This design was run with a modified .lib file in place of the original IHP SG13G2 PDK's. Gate delays, capacitances and power were changed (see the excerpt below), so these are not the results of the original IHP SG13G2. The PDK's .lef, .gds and wire RC files are unchanged.

--- src/rtl/adder_arb_pkg.sv ---
// Shared types and helpers for the signed adder arbiter and related
// shared-resource arbiters in the ALU.
package adder_arb_pkg;

    typedef enum logic {
        IDLE = 1'b0,
        RESP = 1'b1
    } arb_state_e;

    // Round-robin pointer increment with wrap at num_req.
    function automatic int rr_next(input int ptr, input int num_req);
        return (ptr >= num_req - 1) ? 0 : ptr + 1;
    endfunction

endpackage

--- src/rtl/rr_picker.sv ---
// Combinational round-robin picker: first requester at or above ptr, wrapping
// to 0. Grant is suppressed when en is low; winner/any are always valid.
module rr_picker #(
    parameter int NUM_REQ = 4
) (
    input  logic [NUM_REQ-1:0]         req,
    input  logic [$clog2(NUM_REQ)-1:0] ptr,
    input  logic                       en,
    output logic [NUM_REQ-1:0]         gnt,
    output logic [$clog2(NUM_REQ)-1:0] winner,
    output logic                       any
);

    localparam int ID_W = $clog2(NUM_REQ);

    always_comb begin
        int   idx;
        logic found;
        gnt    = '0;
        winner = '0;
        found  = 1'b0;
        idx    = 0;
        for (int k = 0; k < NUM_REQ; k++) begin
            idx = int'(ptr) + k;
            if (idx >= NUM_REQ) idx = idx - NUM_REQ;
            if (!found && req[idx]) begin
                found  = 1'b1;
                winner = ID_W'(idx);
            end
        end
        if (en && found) gnt[winner] = 1'b1;
    end

    assign any = |req;

endmodule

--- src/rtl/signed_adder.sv ---
// Signed adder: sign-extended SIZE+1-bit sum plus SIZE-bit two's-complement
// overflow flag.
module signed_adder #(
    parameter int SIZE = 8
) (
    input  logic [SIZE-1:0] a,
    input  logic [SIZE-1:0] b,
    output logic [SIZE:0]   sum,
    output logic            overflow
);

    assign sum = {a[SIZE-1], a} + {b[SIZE-1], b};
    // Overflow of the SIZE-bit result: operands agree in sign, truncated sum does not.
    assign overflow = (a[SIZE-1] == b[SIZE-1]) && (sum[SIZE-1] != a[SIZE-1]);

endmodule

--- src/rtl/signed_adder_arb.sv ---
// Round-robin arbiter sharing one signed_adder among NUM_REQ requesters, with
// a registered valid/ready response holding result, overflow and requester id.
module signed_adder_arb
    import adder_arb_pkg::*;
#(
    parameter int SIZE    = 8,
    parameter int NUM_REQ = 4,
    parameter int ID_W    = $clog2(NUM_REQ)
) (
    input  logic                    clk,
    input  logic                    rst_n,
    input  logic [NUM_REQ-1:0]      req,
    input  logic [NUM_REQ*SIZE-1:0] a_in,
    input  logic [NUM_REQ*SIZE-1:0] b_in,
    output logic [NUM_REQ-1:0]      gnt,
    output logic                    rsp_valid,
    input  logic                    rsp_ready,
    output logic [ID_W-1:0]         rsp_id,
    output logic [SIZE:0]           rsp_result,
    output logic                    rsp_overflow
);

    // Response handshake: rsp_valid/rsp_id/rsp_result/rsp_overflow are stable
    // while rsp_valid=1 and rsp_ready=0; the response retires on a cycle with
    // both high, and a new grant may load the registers in that same cycle.

    arb_state_e      state_q, state_d;
    logic [ID_W-1:0] ptr_q;
    logic [ID_W-1:0] winner;
    logic            any_req;
    logic            pick_en;
    logic            accept;
    logic [SIZE-1:0] add_a, add_b;
    logic [SIZE:0]   add_sum;
    logic            add_ovf;

    // Grant is only possible when the response slot is free or being drained.
    assign pick_en = rst_n && ((state_q == IDLE) || rsp_ready);
    assign accept  = any_req && pick_en;

    rr_picker #(.NUM_REQ(NUM_REQ)) u_picker (
        .req    (req),
        .ptr    (ptr_q),
        .en     (pick_en),
        .gnt    (gnt),
        .winner (winner),
        .any    (any_req)
    );

    assign add_a = a_in[winner*SIZE +: SIZE];
    assign add_b = b_in[winner*SIZE +: SIZE];

    signed_adder #(.SIZE(SIZE)) u_adder (
        .a        (add_a),
        .b        (add_b),
        .sum      (add_sum),
        .overflow (add_ovf)
    );

    always_comb begin
        state_d = state_q;
        if (accept)
            state_d = RESP;
        else if (state_q == RESP && rsp_ready)
            state_d = IDLE;
    end

    always_ff @(posedge clk or negedge rst_n) begin
        if (!rst_n) begin
            state_q      <= IDLE;
            ptr_q        <= '0;
            rsp_id       <= '0;
            rsp_result   <= '0;
            rsp_overflow <= 1'b0;
        end else begin
            state_q <= state_d;
            if (accept) begin
                ptr_q        <= ID_W'(rr_next(int'(winner), NUM_REQ));
                rsp_id       <= winner;
                rsp_result   <= add_sum;
                rsp_overflow <= add_ovf;
            end
        end
    end

    assign rsp_valid = (state_q == RESP);

endmodule
--- config.mk ---
export PLATFORM = ihp-sg13g2
export DESIGN_NAME = signed_adder_arb
export DESIGN_NICKNAME = d
export VERILOG_FILES = /design/src/rtl/adder_arb_pkg.sv /design/src/rtl/rr_picker.sv /design/src/rtl/signed_adder.sv /design/src/rtl/signed_adder_arb.sv
export SDC_FILE = /design/constraint.sdc
export NUM_CORES = 1
export LEC_CHECK = 0
export CAP_MARGIN = 20
export CORE_MARGIN = 20
export CORE_UTILIZATION = 50
export CTS_CLUSTER_SIZE = 4
export DETAILED_ROUTE_END_ITERATION = 7
export DONT_BUFFER_PORTS = 1
export GPL_ROUTABILITY_DRIVEN = 1
export LIB_FILES = /design/modified/sg13g2_stdcell_typ_1p20V_25C.lib
export PLACE_DENSITY = 0.68
export SETUP_SLACK_MARGIN = 0.4
export SKIP_CTS_REPAIR_TIMING = 1
export SLEW_MARGIN = 20
export SYNTH_ARGS = -nofsm -noshare
export SYNTH_HDL_FRONTEND = slang
export SYNTH_SLANG_ARGS = --single-unit
--- constraint.sdc ---
create_clock -name clk -period 5.4 [get_ports clk]
set_clock_uncertainty 0.1 [all_clocks]
set_input_delay 0.81 -clock clk [delete_from_list [all_inputs] [get_ports clk]]
set_output_delay 0.81 -clock clk [all_outputs]
set_load 0.005 [all_outputs]
--- ihp-sg13g2_excerpts/config.mk ---
# From ihp-sg13g2/config.mk (excerpt)
# The design's config.mk overrides what is set with ?=.
export DONT_USE_CELLS += \
sg13g2_lgcp_1 \
sg13g2_sighold \
sg13g2_slgcp_1 \
sg13g2_dfrbp_2
export CORE_MARGIN ?= 17.5
export PLACE_DENSITY ?= 0.65
export MIN_ROUTING_LAYER    ?= Metal2
export MAX_ROUTING_LAYER    ?= Metal5
--- ihp-sg13g2_excerpts/tech.lef ---
# From ihp-sg13g2/lef/sg13g2_tech.lef (excerpt)
LAYER Metal1
  TYPE ROUTING ;
  DIRECTION HORIZONTAL ;
  PITCH 0.42 ;
  WIDTH 0.16 ;
END Metal1
LAYER Metal2
  TYPE ROUTING ;
  DIRECTION VERTICAL ;
  PITCH 0.48 ;
  WIDTH 0.20 ;
END Metal2
LAYER Metal3
  TYPE ROUTING ;
  DIRECTION HORIZONTAL ;
  PITCH 0.42 ;
  WIDTH 0.20 ;
END Metal3
LAYER Metal4
  TYPE ROUTING ;
  DIRECTION VERTICAL ;
  PITCH 0.48 ;
  WIDTH 0.20 ;
END Metal4
LAYER Metal5
  TYPE ROUTING ;
  DIRECTION HORIZONTAL ;
  PITCH 0.42 ;
  WIDTH 0.20 ;
END Metal5
# From ihp-sg13g2/lef/sg13g2_stdcell.lef (excerpt)
SITE CoreSite
  CLASS CORE ;
  SIZE 0.48 BY 3.78 ;
END CoreSite
--- ihp-sg13g2_excerpts/setRC.tcl ---
# From ihp-sg13g2/setRC.tcl (excerpt)
# Resistance in kohm and capacitance in pF, per um of wire. Final timing uses extracted values instead.
set_layer_rc -layer Metal2 -resistance 2.53519E-03 -capacitance 1.69121E-04
set_layer_rc -layer Metal3 -resistance 1.54329E-03 -capacitance 1.82832E-04
set_layer_rc -layer Metal4 -resistance 6.31424E-04 -capacitance 1.66454E-04
set_layer_rc -layer Metal5 -resistance 6.84051E-04 -capacitance 8.57431E-05
set_wire_rc -signal -resistance 2.07259E-03 -capacitance 1.73072E-04
set_wire_rc -clock -resistance 2.48603E-03 -capacitance 1.44812E-04
--- ihp-sg13g2_excerpts/modified/cells.lib ---
/* modified .lib (not the original values) */
/* Excerpt of the modified library that the flow read. It holds, for a selection of cell families,
   the type with the most instances after synthesis (run 1). Some cells of the worst setup path
   after layout (run 1) are included. Delay tables are given for some arcs of that path, cut to the
   rows and columns near its slews and loads. Of an arc's conditions, only those that set its delay
   on the path are kept. Further tables are examples, with their first few index points only.
   Everything else is left out. */
/* /design/modified/sg13g2_stdcell_typ_1p20V_25C.lib (modified) */
library (sg13g2_stdcell_typ_1p20V_25C) {
  delay_model : table_lookup;
  capacitive_load_unit (1,pf);
  leakage_power_unit : "1pW";
  time_unit : "1ns";
  voltage_unit : "1V";
  nom_voltage : 1.2;
  power_lut_template (POWER_7x7ds1) {
    variable_1 : input_transition_time;
    variable_2 : total_output_net_capacitance;
  }
  lu_table_template (TIMING_DELAY_7x7ds1) {
    variable_1 : input_net_transition;
    variable_2 : total_output_net_capacitance;
  }
  power_lut_template (passive_POWER_7x1ds1) {
    variable_1 : input_transition_time;
  }
  cell (sg13g2_a21oi_1) {
    area : 9.072;
    cell_leakage_power : 97.3055;
    pin (Y) {
      direction : "output";
      function : "!((A1*A2)+B1)";
      max_capacitance : 0.3;
    }
    pin (A1) {
      direction : "input";
      capacitance : 0.00289336;
    }
    pin (A2) {
      direction : "input";
      capacitance : 0.00292751;
    }
    pin (B1) {
      direction : "input";
      capacitance : 0.00276316;
    }
  }
  cell (sg13g2_a221oi_1) {
    area : 14.5152;
    pin (Y) {
      direction : "output";
      function : "!((A1*A2)+(B1*B2)+C1)";
      max_capacitance : 0.3;
      timing () {
        related_pin : "A1";
        timing_sense : negative_unate;
        timing_type : combinational;
        when : "(A2 * B1 * !B2 * !C1)";
        cell_rise (TIMING_DELAY_7x7ds1) {
          index_1 ("0.0186, 0.0966");
          index_2 ("0.001, 0.0234, 0.039");
          values ( \
            "0.104654, 0.301203, 0.436023", \
            "0.132434, 0.331044, 0.466199" \
          );
        }
      }
    }
    pin (A1) {
      direction : "input";
      capacitance : 0.00284789;
    }
    pin (A2) {
      direction : "input";
      capacitance : 0.00288237;
    }
    pin (B1) {
      direction : "input";
      capacitance : 0.00280755;
    }
    pin (B2) {
      direction : "input";
      capacitance : 0.00289977;
    }
    pin (C1) {
      direction : "input";
      capacitance : 0.00274166;
    }
  }
  cell (sg13g2_and2_1) {
    area : 9.072;
    cell_leakage_power : 63.3006;
    pin (X) {
      direction : "output";
      function : "(A*B)";
      max_capacitance : 0.3;
      timing () {
        related_pin : "A";
        timing_sense : positive_unate;
        timing_type : combinational;
        cell_rise (TIMING_DELAY_7x7ds1) {
          index_1 ("0.0186, 0.0966");
          index_2 ("0.001, 0.0234");
          values ( \
            "0.0928165, 0.189115", \
            "0.137882, 0.235543" \
          );
        }
      }
    }
    pin (A) {
      direction : "input";
      capacitance : 0.00289852;
    }
    pin (B) {
      direction : "input";
      capacitance : 0.00289118;
    }
  }
  cell (sg13g2_buf_1) {
    area : 7.2576;
    pin (X) {
      direction : "output";
      function : "A";
      max_capacitance : 0.3;
      timing () {
        related_pin : "A";
        timing_sense : positive_unate;
        timing_type : combinational;
        cell_rise (TIMING_DELAY_7x7ds1) {
          index_1 ("0.3294, 0.6408, 1.263");
          index_2 ("0.039, 0.0648");
          values ( \
            "0.300347, 0.387712", \
            "0.356383, 0.443637", \
            "0.437008, 0.523565" \
          );
        }
      }
    }
    pin (A) {
      direction : "input";
      capacitance : 0.00221812;
    }
  }
  cell (sg13g2_buf_8) {
    area : 23.5872;
    cell_leakage_power : 325.564;
    pin (X) {
      direction : "output";
      function : "A";
      max_capacitance : 2.4;
    }
    pin (A) {
      direction : "input";
      capacitance : 0.00839446;
    }
  }
  cell (sg13g2_dfrbpq_1) {
    area : 48.9888;
    cell_leakage_power : 290.994;
    pin (Q) {
      direction : "output";
      function : "IQ";
      max_capacitance : 0.3;
      timing () {
        related_pin : "CLK";
        timing_sense : non_unate;
        timing_type : rising_edge;
        cell_rise (TIMING_DELAY_7x7ds1) {
          index_1 ("0.0186, 0.0966, 0.174");
          index_2 ("0.001, 0.0234");
          values ( \
            "0.201642, 0.285807", \
            "0.250109, 0.335016", \
            "0.283222, 0.367973" \
          );
        }
      }
    }
    pin (CLK) {
      direction : "input";
      capacitance : 0.00252041;
      internal_power () {
        rise_power (passive_POWER_7x1ds1) {
          index_1 ("0.0186, 0.0966");
          values ( \
            "0.0117096, 0.0113001" \
          );
        }
      }
    }
    pin (D) {
      direction : "input";
      capacitance : 0.00129185;
    }
    pin (RESET_B) {
      direction : "input";
      capacitance : 0.00462886;
    }
    ff (IQ,IQN) {
      clear : "RESET_B'";
      clocked_on : "CLK";
      next_state : "D";
    }
  }
  cell (sg13g2_inv_1) {
    area : 5.4432;
    cell_leakage_power : 57.9629;
    pin (Y) {
      direction : "output";
      function : "!(A)";
      max_capacitance : 0.3;
      timing () {
        related_pin : "A";
        timing_sense : negative_unate;
        timing_type : combinational;
        cell_fall (TIMING_DELAY_7x7ds1) {
          index_1 ("0.0966, 0.174, 0.3294");
          index_2 ("0.001, 0.0234");
          values ( \
            "0.0511926, 0.152027", \
            "0.0650248, 0.195945", \
            "0.0825188, 0.261664" \
          );
        }
      }
    }
    pin (A) {
      direction : "input";
      capacitance : 0.0026954;
    }
  }
  cell (sg13g2_mux4_1) {
    area : 38.1024;
    cell_leakage_power : 330.132;
    pin (X) {
      direction : "output";
      function : "(A0*(!S0*!S1))+(A1*(S0*!S1))+(A2*(!S0*S1))+(A3*(S0*S1))";
      max_capacitance : 0.3;
      timing () {
        related_pin : "S0";
        timing_sense : negative_unate;
        timing_type : combinational;
        when : "(A2 * !A3 * S1)";
        cell_fall (TIMING_DELAY_7x7ds1) {
          index_1 ("0.174, 0.3294, 0.6408");
          index_2 ("0.001, 0.0234");
          values ( \
            "0.23112, 0.302956", \
            "0.264195, 0.335861", \
            "0.313608, 0.385513" \
          );
        }
      }
      internal_power () {
        related_pin : "S1";
        rise_power (POWER_7x7ds1) {
          index_1 ("0.0186, 0.0966, 0.174");
          index_2 ("0.001, 0.0234, 0.039");
          values ( \
            "0.00483371, 0.00502819, 0.00505789", \
            "0.00502442, 0.00525998, 0.00527545", \
            "0.00520118, 0.00537935, 0.00542615" \
          );
        }
      }
    }
    pin (A0) {
      direction : "input";
      capacitance : 0.00308846;
    }
    pin (A1) {
      direction : "input";
      capacitance : 0.00306331;
    }
    pin (A2) {
      direction : "input";
      capacitance : 0.00308697;
    }
    pin (A3) {
      direction : "input";
      capacitance : 0.00315552;
    }
    pin (S0) {
      direction : "input";
      capacitance : 0.00915615;
    }
    pin (S1) {
      direction : "input";
      capacitance : 0.00557004;
    }
  }
  cell (sg13g2_nand2_1) {
    area : 7.2576;
    cell_leakage_power : 47.1224;
    pin (Y) {
      direction : "output";
      function : "!(A*B)";
      max_capacitance : 0.3;
    }
    pin (A) {
      direction : "input";
      capacitance : 0.00282821;
    }
    pin (B) {
      direction : "input";
      capacitance : 0.00291856;
    }
  }
  cell (sg13g2_nand3_1) {
    area : 9.072;
    pin (Y) {
      direction : "output";
      function : "!(A*B*C)";
      max_capacitance : 0.3;
      timing () {
        related_pin : "A";
        timing_sense : negative_unate;
        timing_type : combinational;
        cell_rise (TIMING_DELAY_7x7ds1) {
          index_1 ("0.0186, 0.0966");
          index_2 ("0.001, 0.0234, 0.039");
          values ( \
            "0.0366346, 0.127824, 0.189655", \
            "0.0704907, 0.189286, 0.253106" \
          );
        }
      }
    }
    pin (A) {
      direction : "input";
      capacitance : 0.00282217;
    }
    pin (B) {
      direction : "input";
      capacitance : 0.0029493;
    }
    pin (C) {
      direction : "input";
      capacitance : 0.00291959;
    }
  }
  cell (sg13g2_nor2_1) {
    area : 7.2576;
    cell_leakage_power : 38.1448;
    pin (Y) {
      direction : "output";
      function : "!(A+B)";
      max_capacitance : 0.3;
      timing () {
        related_pin : "B";
        timing_sense : negative_unate;
        timing_type : combinational;
        cell_rise (TIMING_DELAY_7x7ds1) {
          index_1 ("0.0186, 0.0966");
          index_2 ("0.001, 0.0234");
          values ( \
            "0.042178, 0.199782", \
            "0.0693988, 0.241794" \
          );
        }
      }
    }
    pin (A) {
      direction : "input";
      capacitance : 0.00288865;
    }
    pin (B) {
      direction : "input";
      capacitance : 0.00277311;
    }
  }
  cell (sg13g2_o21ai_1) {
    area : 9.072;
    cell_leakage_power : 68.3856;
    pin (Y) {
      direction : "output";
      function : "!((A1+A2)*B1)";
      max_capacitance : 0.3;
      timing () {
        related_pin : "A2";
        timing_sense : negative_unate;
        timing_type : combinational;
        cell_fall (TIMING_DELAY_7x7ds1) {
          index_1 ("0.0186, 0.0966");
          index_2 ("0.001, 0.0234");
          values ( \
            "0.0460072, 0.156397", \
            "0.0732018, 0.197427" \
          );
        }
      }
    }
    pin (A1) {
      direction : "input";
      capacitance : 0.00286582;
    }
    pin (A2) {
      direction : "input";
      capacitance : 0.00283951;
    }
    pin (B1) {
      direction : "input";
      capacitance : 0.00272819;
    }
  }
  cell (sg13g2_or2_2) {
    area : 10.8864;
    cell_leakage_power : 149.626;
    pin (X) {
      direction : "output";
      function : "(A+B)";
      max_capacitance : 0.6;
    }
    pin (A) {
      direction : "input";
      capacitance : 0.0021368;
    }
    pin (B) {
      direction : "input";
      capacitance : 0.00198676;
    }
  }
  cell (sg13g2_or4_2) {
    area : 16.3296;
    pin (X) {
      direction : "output";
      function : "(A+B+C+D)";
      max_capacitance : 0.6;
      timing () {
        related_pin : "C";
        timing_sense : positive_unate;
        timing_type : combinational;
        cell_fall (TIMING_DELAY_7x7ds1) {
          index_1 ("0.0966, 0.174, 0.3294");
          index_2 ("0.001, 0.0468, 0.078");
          values ( \
            "0.268425, 0.387579, 0.438994", \
            "0.294936, 0.414413, 0.465618", \
            "0.340391, 0.462486, 0.514347" \
          );
        }
      }
    }
    pin (A) {
      direction : "input";
      capacitance : 0.00223409;
    }
    pin (B) {
      direction : "input";
      capacitance : 0.00217076;
    }
    pin (C) {
      direction : "input";
      capacitance : 0.00214324;
    }
    pin (D) {
      direction : "input";
      capacitance : 0.00206891;
    }
  }
  cell (sg13g2_xnor2_1) {
    area : 14.5152;
    cell_leakage_power : 107.122;
    pin (Y) {
      direction : "output";
      function : "!(A^B)";
      max_capacitance : 0.3;
      timing () {
        related_pin : "A";
        timing_sense : non_unate;
        timing_type : combinational;
        cell_rise (TIMING_DELAY_7x7ds1) {
          index_1 ("0.0186, 0.0966, 0.174");
          index_2 ("0.001, 0.0234");
          values ( \
            "0.0669072, 0.22929", \
            "0.100783, 0.268857", \
            "0.121828, 0.303031" \
          );
        }
      }
      internal_power () {
        related_pin : "B";
        rise_power (POWER_7x7ds1) {
          index_1 ("0.0186, 0.0966, 0.174");
          index_2 ("0.001, 0.0234");
          values ( \
            "0.00596599, 0.0059412", \
            "0.0057131, 0.00583134", \
            "0.00571729, 0.0058418" \
          );
        }
      }
    }
    pin (A) {
      direction : "input";
      capacitance : 0.00640884;
    }
    pin (B) {
      direction : "input";
      capacitance : 0.00580067;
    }
  }
}
# results with the modified .lib
* The excerpt's cells in the synthesized netlist (run 1)
** Cells by type
- nand2_1 :: number 18, area of all instances 130.6 um^2
- mux4_1 :: number 16, area of all instances 609.6 um^2
- o21ai_1 :: number 16, area of all instances 145.2 um^2
- dfrbpq_1 :: number 15, area of all instances 734.8 um^2
- xnor2_1 :: number 13, area of all instances 188.7 um^2
- nor2_1 :: number 8, area of all instances 58.1 um^2
- inv_1 :: number 8, area of all instances 43.5 um^2
- a21oi_1 :: number 5, area of all instances 45.4 um^2
- or2_2 :: number 4, area of all instances 43.5 um^2
- buf_8 :: number 3, area of all instances 70.8 um^2
- a221oi_1 :: number 3, area of all instances 43.5 um^2
- and2_1 :: number 3, area of all instances 27.2 um^2
- nand3_1 :: number 3, area of all instances 27.2 um^2
- buf_1 :: number 2, area of all instances 14.5 um^2
- or4_2 :: number 1, area of all instances 16.3 um^2
- types not in the excerpt (16) :: number 37, area of all instances 440.7 um^2
- all cells :: number 155, area of all instances 2639.8 um^2

* Worst setup path after layout (run 1), arc by arc
Extracted parasitics: loads include the wires, and delays are computed at the effective capacitance, not at the whole load.
** Start of the path
- Kind :: input-to-reg
- Arrival at the input port :: 0.8100 ns
** Arcs
- a21oi_1 :: arc A1 to Y, edge in and out rise to fall, input wire delay 0.0002 ns, input slew 0.0004 ns, fanout 1, output load 0.0039 pF, arc delay 0.0438 ns
- a221oi_1 :: arc A2 to Y, edge in and out fall to rise, input wire delay 0.0000 ns, input slew 0.0565 ns, fanout 6, output load 0.0485 pF, arc delay 0.5428 ns
- buf_1 :: arc A to X, edge in and out rise to rise, input wire delay 0.0011 ns, input slew 0.6364 ns, fanout 8, output load 0.0601 pF, arc delay 0.4265 ns
- mux4_1 :: arc S0 to X, edge in and out rise to fall, input wire delay 0.0009 ns, input slew 0.3055 ns, fanout 3, output load 0.0161 pF, arc delay 0.3073 ns
- nor2_1 :: arc B to Y, edge in and out fall to rise, input wire delay 0.0001 ns, input slew 0.0761 ns, fanout 2, output load 0.0088 pF, arc delay 0.1212 ns
- inv_1 :: arc A to Y, edge in and out rise to fall, input wire delay 0.0000 ns, input slew 0.1139 ns, fanout 2, output load 0.0118 pF, arc delay 0.1060 ns
- a221oi_1 :: arc A1 to Y, edge in and out fall to rise, input wire delay 0.0001 ns, input slew 0.0772 ns, fanout 2, output load 0.0064 pF, arc delay 0.1729 ns
- nand3b_1 :: arc A_N to Y, edge in and out rise to rise, input wire delay 0.0000 ns, input slew 0.1430 ns, fanout 1, output load 0.0034 pF, arc delay 0.1545 ns
- o21ai_1 :: arc A2 to Y, edge in and out rise to fall, input wire delay 0.0000 ns, input slew 0.0702 ns, fanout 4, output load 0.0150 pF, arc delay 0.1388 ns
- or4_2 :: arc C to X, edge in and out fall to fall, input wire delay 0.0001 ns, input slew 0.1366 ns, fanout 1, output load 0.0038 pF, arc delay 0.2895 ns
- nand3_1 :: arc A to Y, edge in and out fall to rise, input wire delay 0.0000 ns, input slew 0.0608 ns, fanout 1, output load 0.0017 pF, arc delay 0.0581 ns
** End of the path
- Arrival time :: 3.1738 ns
- Required time :: 5.3739 ns
- Slack :: 2.2001 ns

# results with the modified .lib
==> results_dict.tcl, run 1 <==
set metrics [dict create \
    status "complete, no violations" \
    detailed_place_hpwl_um 5270 \
    wire_per_inst_um 36.8 \
    dieArea_um2 12700 \
    min_path_type "reg2reg" \
    tightest_slew_ns 0.636 \
    grtUsageTotal_pct 6.48 \
    rows 18 \
    drive_above_1_share_pct 9.26 \
    synth_compound_area_share_pct 11.5 \
    syn_inst 155 \
    yosys-top-cells-area "dfrbpq_1 (28%), mux4_1 (23%), xnor2_1 (7.1%)" \
    seqCellArea_um2 735 \
    yosysSeqAreaShare_pct 27.8 \
    cts_buffer_depth 2 \
    muxShareOfSynthArea_pct 23.8 \
    seq_power_share_pct 40.9 \
    metal3WireLength_um 2130 \
    p_leak_nw 104 \
    rsz0062_at_grt "no" \
    port_buffers 0 \
    nets 234 \
    synth_area_um2 2640 \
    initial_utilization_pct 53.5 \
    p_int_mw 0.399 \
    nWellTaps 0 \
    power_density_nw_per_um2 234 \
    ys_types 31 \
    final_common_cell "nand2_1" \
    multi_input_comb_area_um2 1720 \
    cp-start-kind "input pin" \
    avgSynthCellArea_um2 17.0 \
    path_clk_slew_ns 0.05 \
    yosysWarnings 1 \
    critPathArrivalTime_ns 3.17 \
    grt_antenna_before_repair 0 \
    synth-simple-area-share_pct 21.4 \
    p_switching_mw 0.217 \
    via_count 1173 \
    max_stage_delay_ns 0.54 \
    cp-end-kind "flop" \
    post-route-cell-area_um2 2630 \
    drv_fanout 0 \
    synth_comb_area_leader "multiplexers" \
    cts.htree.levels 2 \
    final.period_utilization_pct 59.3 \
    grt_pass1_wl_um 8580 \
    hold_viol 0 \
    place_congestion 0.618 \
    ant_nets 0 \
    clkSinkCount 15 \
    wl_um 5950 \
    finalSetupViolCount 0 \
    detailroute.wirelength.metal4_um 180 \
    syn-num-nets 226 \
    vias_per_cell 7.24 \
    path_max_fanout 8 \
    fin_setup_tns_ns 0 \
    maxSlewViolCount 0 \
    route.detailed.drc 0 \
    synth_top_area_cell "dfrbpq_1" \
    cts_tree "built" \
    cts_made_buffers 5 \
    diodes 0 \
    clockRootBuffer "buf_4" \
    drv_cap 0 \
    die_width_um 113 \
    io_pins 88 \
    whs_ns 0.294 \
    drt-metal2-wl_um 3640 \
    crit_top_cell "a221oi_1" \
    fillers 295 \
    share_comb_of_total_power_pct 49.9 \
    clk_latency_ns 0.23 \
    slowest_stage "a221oi_1" \
    drt_pass1_iterations 4 \
    synth-xor-area-share_pct 8.25 \
    critPathKind "in2reg" \
    syn_to_final_growth_pct -0.344 \
    crit_chain "a21oi_1 -> a221oi_1 -> buf_1 -> mux4_1 -> nor2_1 -> inv_1 -> a221oi_1 -> nand3b_1 -> o21ai_1 -> or4_2 -> nand3_1" \
    grt_max_degree 17 \
    slew_headroom_pct 74.6 \
    p_clk_share_pct 9.1 \
    switching_share_pct 35.3 \
    overflow 0 \
    synth-seq-cells 15 \
    fmax_ghz 0.313 \
    irDropWorstVdd_mv 1.82 \
    worst_ep_required_time_ns 5.37 \
    layout_common_cells "nand2_1 (18), o21ai_1 (16), mux4_1 (16)" \
    synth_top_cell_area_share_pct 27.8 \
    grt_pass1_vias 1117 \
    fin_crit_ns 3.20 \
    dpl_cell_area_um2 2550 \
    utilization_pct 53.3 \
    drtIter0Drc 82 \
    die_y_um 113 \
    fp.coreArea_um2 4930 \
]
[flip-flops by register name, indices dropped and copies added (netlist names)]
signal / count
rsp_result: 9
ptr_q: 2
rsp_id: 2
rsp_overflow: 1
rsp_valid: 1
[metal layers]
layer   share of wire, %  global-route usage (%)  vias to the layer above
Metal4               3.0                  0.0386                        2
Metal5             0.084                       0                        -
Metal2                61                    19.3                      526
Metal3                36                    8.13                       40
Metal1                 -                       -                      605
[final timing paths]
check | start | end | slack (ns) | depth (start not counted)
max | req[3] | rsp_result[7] | 2.20 | 11
min in group asynchronous | rst_n | rsp_result[7] | 0.60 | 0
max in group asynchronous | rst_n | rsp_result[2] | 4.57 | 0
min | rsp_result[2] | rsp_result[2] | 0.29 | 2
min reg2reg | rsp_result[2] | rsp_result[2] | 0.29 | 2
max reg2reg | ptr_q[0] | rsp_result[7] | 2.33 | 12
[logic make-up after synthesis]
| family | after synthesis |
|---|---|
| xor gates and xnor gates | 15 |
| buffers and inverters | 15 |
| DFF | 15 |
| and+or+nand+nor | 63 |
| AOI/OAI and AO/OA | 30 |
| muxes | 17 |
[cells in the mapped netlist]
library cell / instances
nand2_1: 18
mux4_1: 16
o21ai_1: 16
dfrbpq_1: 15
xnor2_1: 13
inv_1: 8
nand2b_1: 8
nor2_1: 8
nor3_1: 6
a21oi_1: 5
a22oi_1: 4
nor2b_1: 4
or2_2: 4
a221oi_1: 3
and2_1: 3
buf_8: 3
nand3_1: 3
buf_1: 2
nor3_2: 2
or2_1: 2
xor2_1: 2
a21o_1: 1
a21oi_2: 1
buf_16: 1
buf_4: 1
mux2_1: 1
nand2_2: 1
nand3b_1: 1
nor2b_2: 1
or3_1: 1
or4_2: 1
[per-stage QoR]
stage / setup slack (ns) / total power [mW] / std cells
finish: 2.20 / 0.617 / 162
global route: 1.99 / 0.663 / 162
CTS: 2.20 / 0.622 / 162
detailed placement: 1.97 / 0.565 / 156
global placement: 2.11 / 0.551 / 156
floorplan: 2.60 / 0.529 / 155
[power by group through the flow]
stage	registers, mW	clock network [mW]	logic (mW)
6_report	0.252	0.0563	0.308
5_1_grt	0.259	0.0643	0.339
4_1_cts	0.256	0.0582	0.308
3_5_place_dp	0.257	0	0.308
3_3_place_gp	0.256	0	0.295
2_1_floorplan	0.245	0	0.284
[final cells by class]
| cell class | instances | area share, % |
|---|---|---|
| clock inverter | 1 | 0.207 |
| inverter | 8 | 1.66 |
| timing repair buffer | 8 | 2.21 |
| clock buffer | 5 | 2.76 |
| sequential | 15 | 27.9 |
| multi-input combinational | 125 | 65.2 |
[worst max-delay path, delay by kind of cell]
kind / cells / cell delay, ns
buf+inv: 2 / 0.54
compound gates: 4 / 0.89
mux: 1 / 0.31
simple gates: 4 / 0.62
(Power assumes the default switching activity.)
==> inputs of run 2 (changes only) <==
==> constraint.sdc (replaced) <==
create_clock -name clk -period 3 [get_ports clk]
set_clock_uncertainty 0.1 [all_clocks]
set_input_delay 0.45 -clock clk [delete_from_list [all_inputs] [get_ports clk]]
set_output_delay 0.45 -clock clk [all_outputs]
set_load 0.005 [all_outputs]
# results with the modified .lib
==> run 2 against run 1 <==
Effect of this change:
- final cell count rose by 15%
- sequential share of layout area down 2.2 points
- power rose by 96%
- clock-buffer cell count is the same
- routed wire length rose by 7.4%
- flip-flop and latch count did not move
- global-route usage grew 0.099 points
- clock power is 87% higher
- sequential power is 82% higher
- first-iteration DRC count grew 20%
- worst setup slack lost 1.8 ns
==> results_dict.tcl, run 2 (same netlist as run 1, synthesis figures left out) <==
set metrics [dict create \
    fin_setup_tns_ns 0 \
    cp-end-kind "flop" \
    cts.htree.levels 2 \
    ant_nets 0 \
    cp-start-kind "flop" \
    dieArea_um2 12700 \
    drv_cap 0 \
    die_width_um 113 \
    min_path_type "in2async" \
    clk_latency_ns 0.22 \
    route.detailed.drc 0 \
    grt_pass1_vias 1158 \
    layout_common_cells "buf_1 (26), nand2_1 (18), o21ai_1 (16), mux4_1 (16)" \
    overflow 0 \
    syn_to_final_growth_pct 8.52 \
    drt_pass1_iterations 4 \
    grt_antenna_before_repair 0 \
    largest_register_ff_count 9 \
    detailed_place_hpwl_um 5320 \
    critPathArrivalTime_ns 2.62 \
    clkSinkCount 15 \
    grt_pass1_wl_um 8800 \
    cts_buffer_depth 2 \
    crit_family "compound AO/OA/AOI/OAI gates" \
    slew_headroom_pct 86.0 \
    path_clk_slew_ns 0.05 \
    fp.coreArea_um2 4930 \
    wl_um 6390 \
    vias_per_cell 7.04 \
    grtUsageTotal_pct 6.58 \
    slowest_stage "a221oi_1" \
    fin_crit_ns 2.64 \
    r2r_start "ptr_q[0]" \
    metal3WireLength_um 2320 \
    top_regs "rsp_result x9, ptr_q x2, rsp_id x2" \
    finalSetupViolCount 0 \
    diodes 0 \
    p_leak_nw 97.2 \
    clockRootBuffer "buf_4" \
    whs_ns 0.237 \
    drive_above_1_share_pct 14.0 \
    fmax_ghz 0.379 \
    final.period_utilization_pct 88.0 \
    critPathKind "reg2reg" \
    final_common_cell "buf_1" \
    die_y_um 113 \
    fillers 270 \
    nWellTaps 0 \
    detailroute.wirelength.metal4_um 189 \
    setup.worst_path.start "ptr_q[0]" \
    initial_utilization_pct 53.5 \
    nets 258 \
    status "complete, no violations" \
    irDropWorstVdd_mv 3.38 \
    via_count 1310 \
    path_max_fanout 8 \
    io_pins 88 \
    worstPathBufferInverterCount 2 \
    drv_fanout 0 \
    place_congestion 0.625 \
    power_density_nw_per_um2 422 \
    rows 18 \
    worst_ep_required_time_ns 2.98 \
    maxSlewViolCount 0 \
    drtIter0Drc 98 \
    multi_input_comb_area_um2 1730 \
    cts_tree "built" \
    cts_made_buffers 5 \
    tightest_slew_ns 0.351 \
    wire_per_inst_um 34.4 \
    max_stage_delay_ns 0.29 \
    rsz0062_at_grt "yes" \
    regMostFlops "rsp_result" \
    hold_viol 0 \
    grt_max_degree 17 \
    crit_chain "nor2b_2 -> a21oi_2 -> a221oi_1 -> buf_4 -> mux4_1 -> a22oi_1 -> o21ai_1 -> a221oi_1 -> nand3b_1 -> o21ai_1 -> buf_1 -> nor3_1 -> or3_1" \
    seqCellArea_um2 738 \
    drt-metal2-wl_um 3880 \
    port_buffers 0 \
]
==> run 2: cell types whose count changed in the layout (fill, tap and decap cells not counted), sizes merged <==
cell,previous run,this run
buf,13,37
==> run 2: final timing paths <==
kind / end / slack (ns) / depth (start not counted)
setup / recovery: rsp_result[8] / 0.36 / 13
hold / removal: rsp_result[5] / 0.24 / 0
setup reg to reg: rsp_result[8] / 0.36 / 13
hold reg to reg: ptr_q[0] / 0.28 / 2
max in group asynchronous: rsp_valid / 2.53 / 0
min in group clk: ptr_q[0] / 0.28 / 2
==> run 2: layer usage <==
metal   share of wire (%)  track usage (%)
Metal4                3.0                0
Metal2                 61             19.2
Metal5              0.016                0
Metal3                 36             8.59
==> run 2: report_power, final <==
| part | internal [mW] | total (mW) | switching (mW) |
|---|---|---|---|
| Clock | 0.0564 | 0.105 | 0.0484 |
| Combinational | 0.303 | 0.646 | 0.343 |
| Sequential | 0.413 | 0.458 | 0.0444 |
==> run 2: final cells by class <==
| cell class | count | area share (%) |
|---|---|---|
| multi-input combinational | 125 | 60.2 |
| sequential | 15 | 25.8 |
| timing repair buffer | 32 | 9.69 |
| clock buffer | 5 | 2.53 |
| inverter | 8 | 1.58 |
| clock inverter | 1 | 0.190 |
==> run 2: through the flow <==
step / utilization (%) / cells / area (um2) / setup slack, ns / power (mW)
4_1_cts: 54.0 / 166 / 2670 / 0.161 / 1.13
5_1_grt: 58.1 / 186 / 2860 / 0.178 / 1.29
6_report: 58.1 / 186 / 2860 / 0.359 / 1.21
3_5_place_dp: 52.5 / 160 / 2590 / 0.124 / 1.03
3_3_place_gp: 52.5 / 160 / 2590 / 0.307 / 0.997
2_1_floorplan: - / 155 / 2640 / 0.557 / 0.953
==> run 2: worst register-to-register path, stage delays in order, from the launching register on <==
cell and delay, ns:
dfrbpq_2 0.25, nor2b_2 0.15, a21oi_2 0.04, a221oi_1 0.29, buf_4 0.29, mux4_1 0.15, a22oi_1 0.12, o21ai_1 0.18
a221oi_1 0.15, nand3b_1 0.19, o21ai_1 0.22, buf_1 0.16, nor3_1 0.06, or3_1 0.15
==> inputs of run 3 (changes only) <==
--- a/config.mk
+++ b/config.mk
@@ -5,15 +5,16 @@
 export SDC_FILE = /design/constraint.sdc
 export NUM_CORES = 1
 export LEC_CHECK = 0
+export BUFFER_PORTS_ARGS = -buffer_cell sg13g2_buf_2
 export CAP_MARGIN = 20
 export CORE_MARGIN = 20
-export CORE_UTILIZATION = 50
+export CORE_UTILIZATION = 40
 export CTS_CLUSTER_SIZE = 4
 export DETAILED_ROUTE_END_ITERATION = 7
-export DONT_BUFFER_PORTS = 1
 export GPL_ROUTABILITY_DRIVEN = 1
+export GPL_TIMING_DRIVEN = 1
 export LIB_FILES = /design/modified/sg13g2_stdcell_typ_1p20V_25C.lib
-export PLACE_DENSITY = 0.68
+export PLACE_DENSITY = 0.72
 export SETUP_SLACK_MARGIN = 0.4
 export SKIP_CTS_REPAIR_TIMING = 1
 export SLEW_MARGIN = 20
# results with the modified .lib
==> run 3 against run 2 <==
Effect of this change:
- sequential power down 3%
- global-route usage decreased by 0.46 points
- combinational power increased by 7.4%
- flip-flop and latch count stayed put
- critical path depth increased by 1
- final area grew 26%
- final cell count rose by 44%
- first-iteration DRC count is 55% lower
==> results_dict.tcl, run 3 (same netlist as run 1, synthesis figures left out) <==
set metrics [dict create \
    grt_pass1_vias 1527 \
    drv_cap 0 \
    irDropWorstVdd_mv 2.28 \
    grt-busiest-layer "Metal2" \
    regToRegSetupSlack_ns 0.53 \
    fin_setup_tns_ns 0 \
    ant_nets 0 \
    grt_pass1_wl_um 9820 \
    max_stage_delay_ns 0.28 \
    grtUsageTotal_pct 6.12 \
    maxSlewViolCount 0 \
    worst_hold_path.num_cells 1 \
    vias_per_cell 5.34 \
    slew_headroom_pct 87.7 \
    drt-metal2-wl_um 3340 \
    slowest_stage "dfrbpq_2" \
    use_metal4_pct 0 \
    worstPathBufferInverterCount 3 \
    die_y_um 121 \
    overflow 0 \
    final.period_utilization_pct 82.2 \
    crit_chain "nand2b_1 -> a21oi_1 -> a221oi_1 -> buf_2 -> buf_1 -> buf_1 -> mux4_1 -> or2_2 -> nand3_1 -> a221oi_1 -> nor3_2 -> o21ai_1 -> or4_2 -> nand3_1" \
    wire_per_inst_um 25.1 \
    r2r_start "ptr_q[1]" \
    cts_buffer_depth 2 \
    critPathArrivalTime_ns 2.43 \
    power_density_nw_per_um2 343 \
    p_leak_nw 119 \
    grt_antenna_before_repair 0 \
    cts_made_buffers 5 \
    setup.worst_path.start "ptr_q[1]" \
    fin_crit_ns 2.47 \
    critPathKind "reg2reg" \
    tightest_slew_ns 0.309 \
    top_regs "rsp_result x9, ptr_q x2, rsp_id x2" \
    crit_family "simple AND/OR/NAND/NOR gates" \
    path_clk_slew_ns 0.04 \
    post-route-cell-area_um2 3600 \
    port_buffers 87 \
    grt_use_metal2_pct 13.7 \
    rsz0062_at_grt "no" \
    metal3WireLength_um 3370 \
    io_pins 88 \
    wl_um 6720 \
    regMostFlops "rsp_result" \
    drive_above_1_share_pct 40.7 \
    drtIter0Drc 44 \
    dieArea_um2 14700 \
    grt_max_degree 9 \
    cts.htree.levels 2 \
    whs_ns 0.270 \
    drv_fanout 0 \
    cts_tree "built" \
    final_common_cell "buf_2" \
    detailroute.wirelength.metal4_um 5 \
    cp-end-kind "flop" \
    crit_end "rsp_result[7]" \
    via_count 1432 \
    nWellTaps 0 \
    rr_worst_depth 14 \
    min_path_type "reg2reg" \
    layout_common_cells "buf_2 (90), buf_1 (22), nand2_1 (18)" \
    diodes 0 \
    finalSetupViolCount 0 \
    largest_register_ff_count 9 \
    use_metal3_pct 11.1 \
    rows 20 \
    place_congestion 0.617 \
    hold_viol 0 \
    dpl_cell_area_um2 3400 \
    worst_ep_required_time_ns 2.96 \
    syn_to_final_growth_pct 36.4 \
    nets 340 \
    fillers 341 \
    initial_utilization_pct 43.3 \
    path_max_fanout 6 \
    reg2reg_to "rsp_result[7]" \
    clkSinkCount 15 \
    fmax_ghz 0.406 \
    drt_pass1_iterations 4 \
    cp_num_cells 14 \
    clockRootBuffer "buf_4" \
    status "complete, no violations" \
    fp.coreArea_um2 6100 \
    detailed_place_hpwl_um 5730 \
    utilization_pct 59.0 \
    die_width_um 121 \
    clk_latency_ns 0.22 \
    route.detailed.drc 0 \
    cp-start-kind "flop" \
]
## run 3: cell count changes in the layout (fill, tap and decap cells not counted), sizes merged
cell / change
buf: +82
## run 3: per-layer routing
metal	part of all wire, %	vias to the layer above
Metal1	-	815
Metal2	50	615
Metal3	50	2
Metal4	0.074	0
Metal5	0	-
## run 3: worst reg2reg max path: stages (launching register included)
cell      delay, ns
dfrbpq_2       0.28
nand2b_1       0.14
a21oi_1        0.09
a221oi_1       0.11
buf_2          0.17
buf_1          0.10
buf_1          0.09
mux4_1         0.15
or2_2          0.19
nand3_1        0.10
a221oi_1       0.10
nor3_2         0.18
o21ai_1        0.16
or4_2          0.28
nand3_1        0.06
## run 3: through the flow
stage                     std cells  setup slack [ns]  power, mW
final                           268             0.534       1.24
after global routing            268             0.348       1.32
after CTS                       255             0.243       1.21
after detailed placement        249             0.140       1.11
after global placement          249             0.217       1.09
after floorplan                 155             0.557      0.953
## run 3: worst min-delay path by stage
stage / to / from / slack, ns
6_report: rsp_id[0] / rsp_id[0] / 0.27
5_1_grt: rsp_result[5] / rsp_result[5] / 0.29
4_1_cts: rsp_id[0] / rsp_id[0] / 0.28
3_5_place_dp: rsp_id[0] / rsp_id[0] / 0.26
3_3_place_gp: rsp_result[6] / rsp_result[6] / 0.26
2_1_floorplan: rsp_overflow / rsp_overflow / 0.25
## run 3: where the power goes
group          internal, mW  switching [mW]  total (mW)
Sequential            0.413          0.0323       0.445
Clock                0.0562          0.0410      0.0973
Combinational         0.342           0.352       0.694
## run 3: final cells by class
cell class / count / area (um2) / share of cell area, %
Multi-Input combinational cell: 125 / 1720 / 47.7
Sequential cell: 15 / 738 / 20.5
Clock buffer: 5 / 72.6 / 2.02
Timing Repair Buffer: 114 / 1020 / 28.4
Inverter: 8 / 43.5 / 1.21
Clock inverter: 1 / 5.44 / 0.151
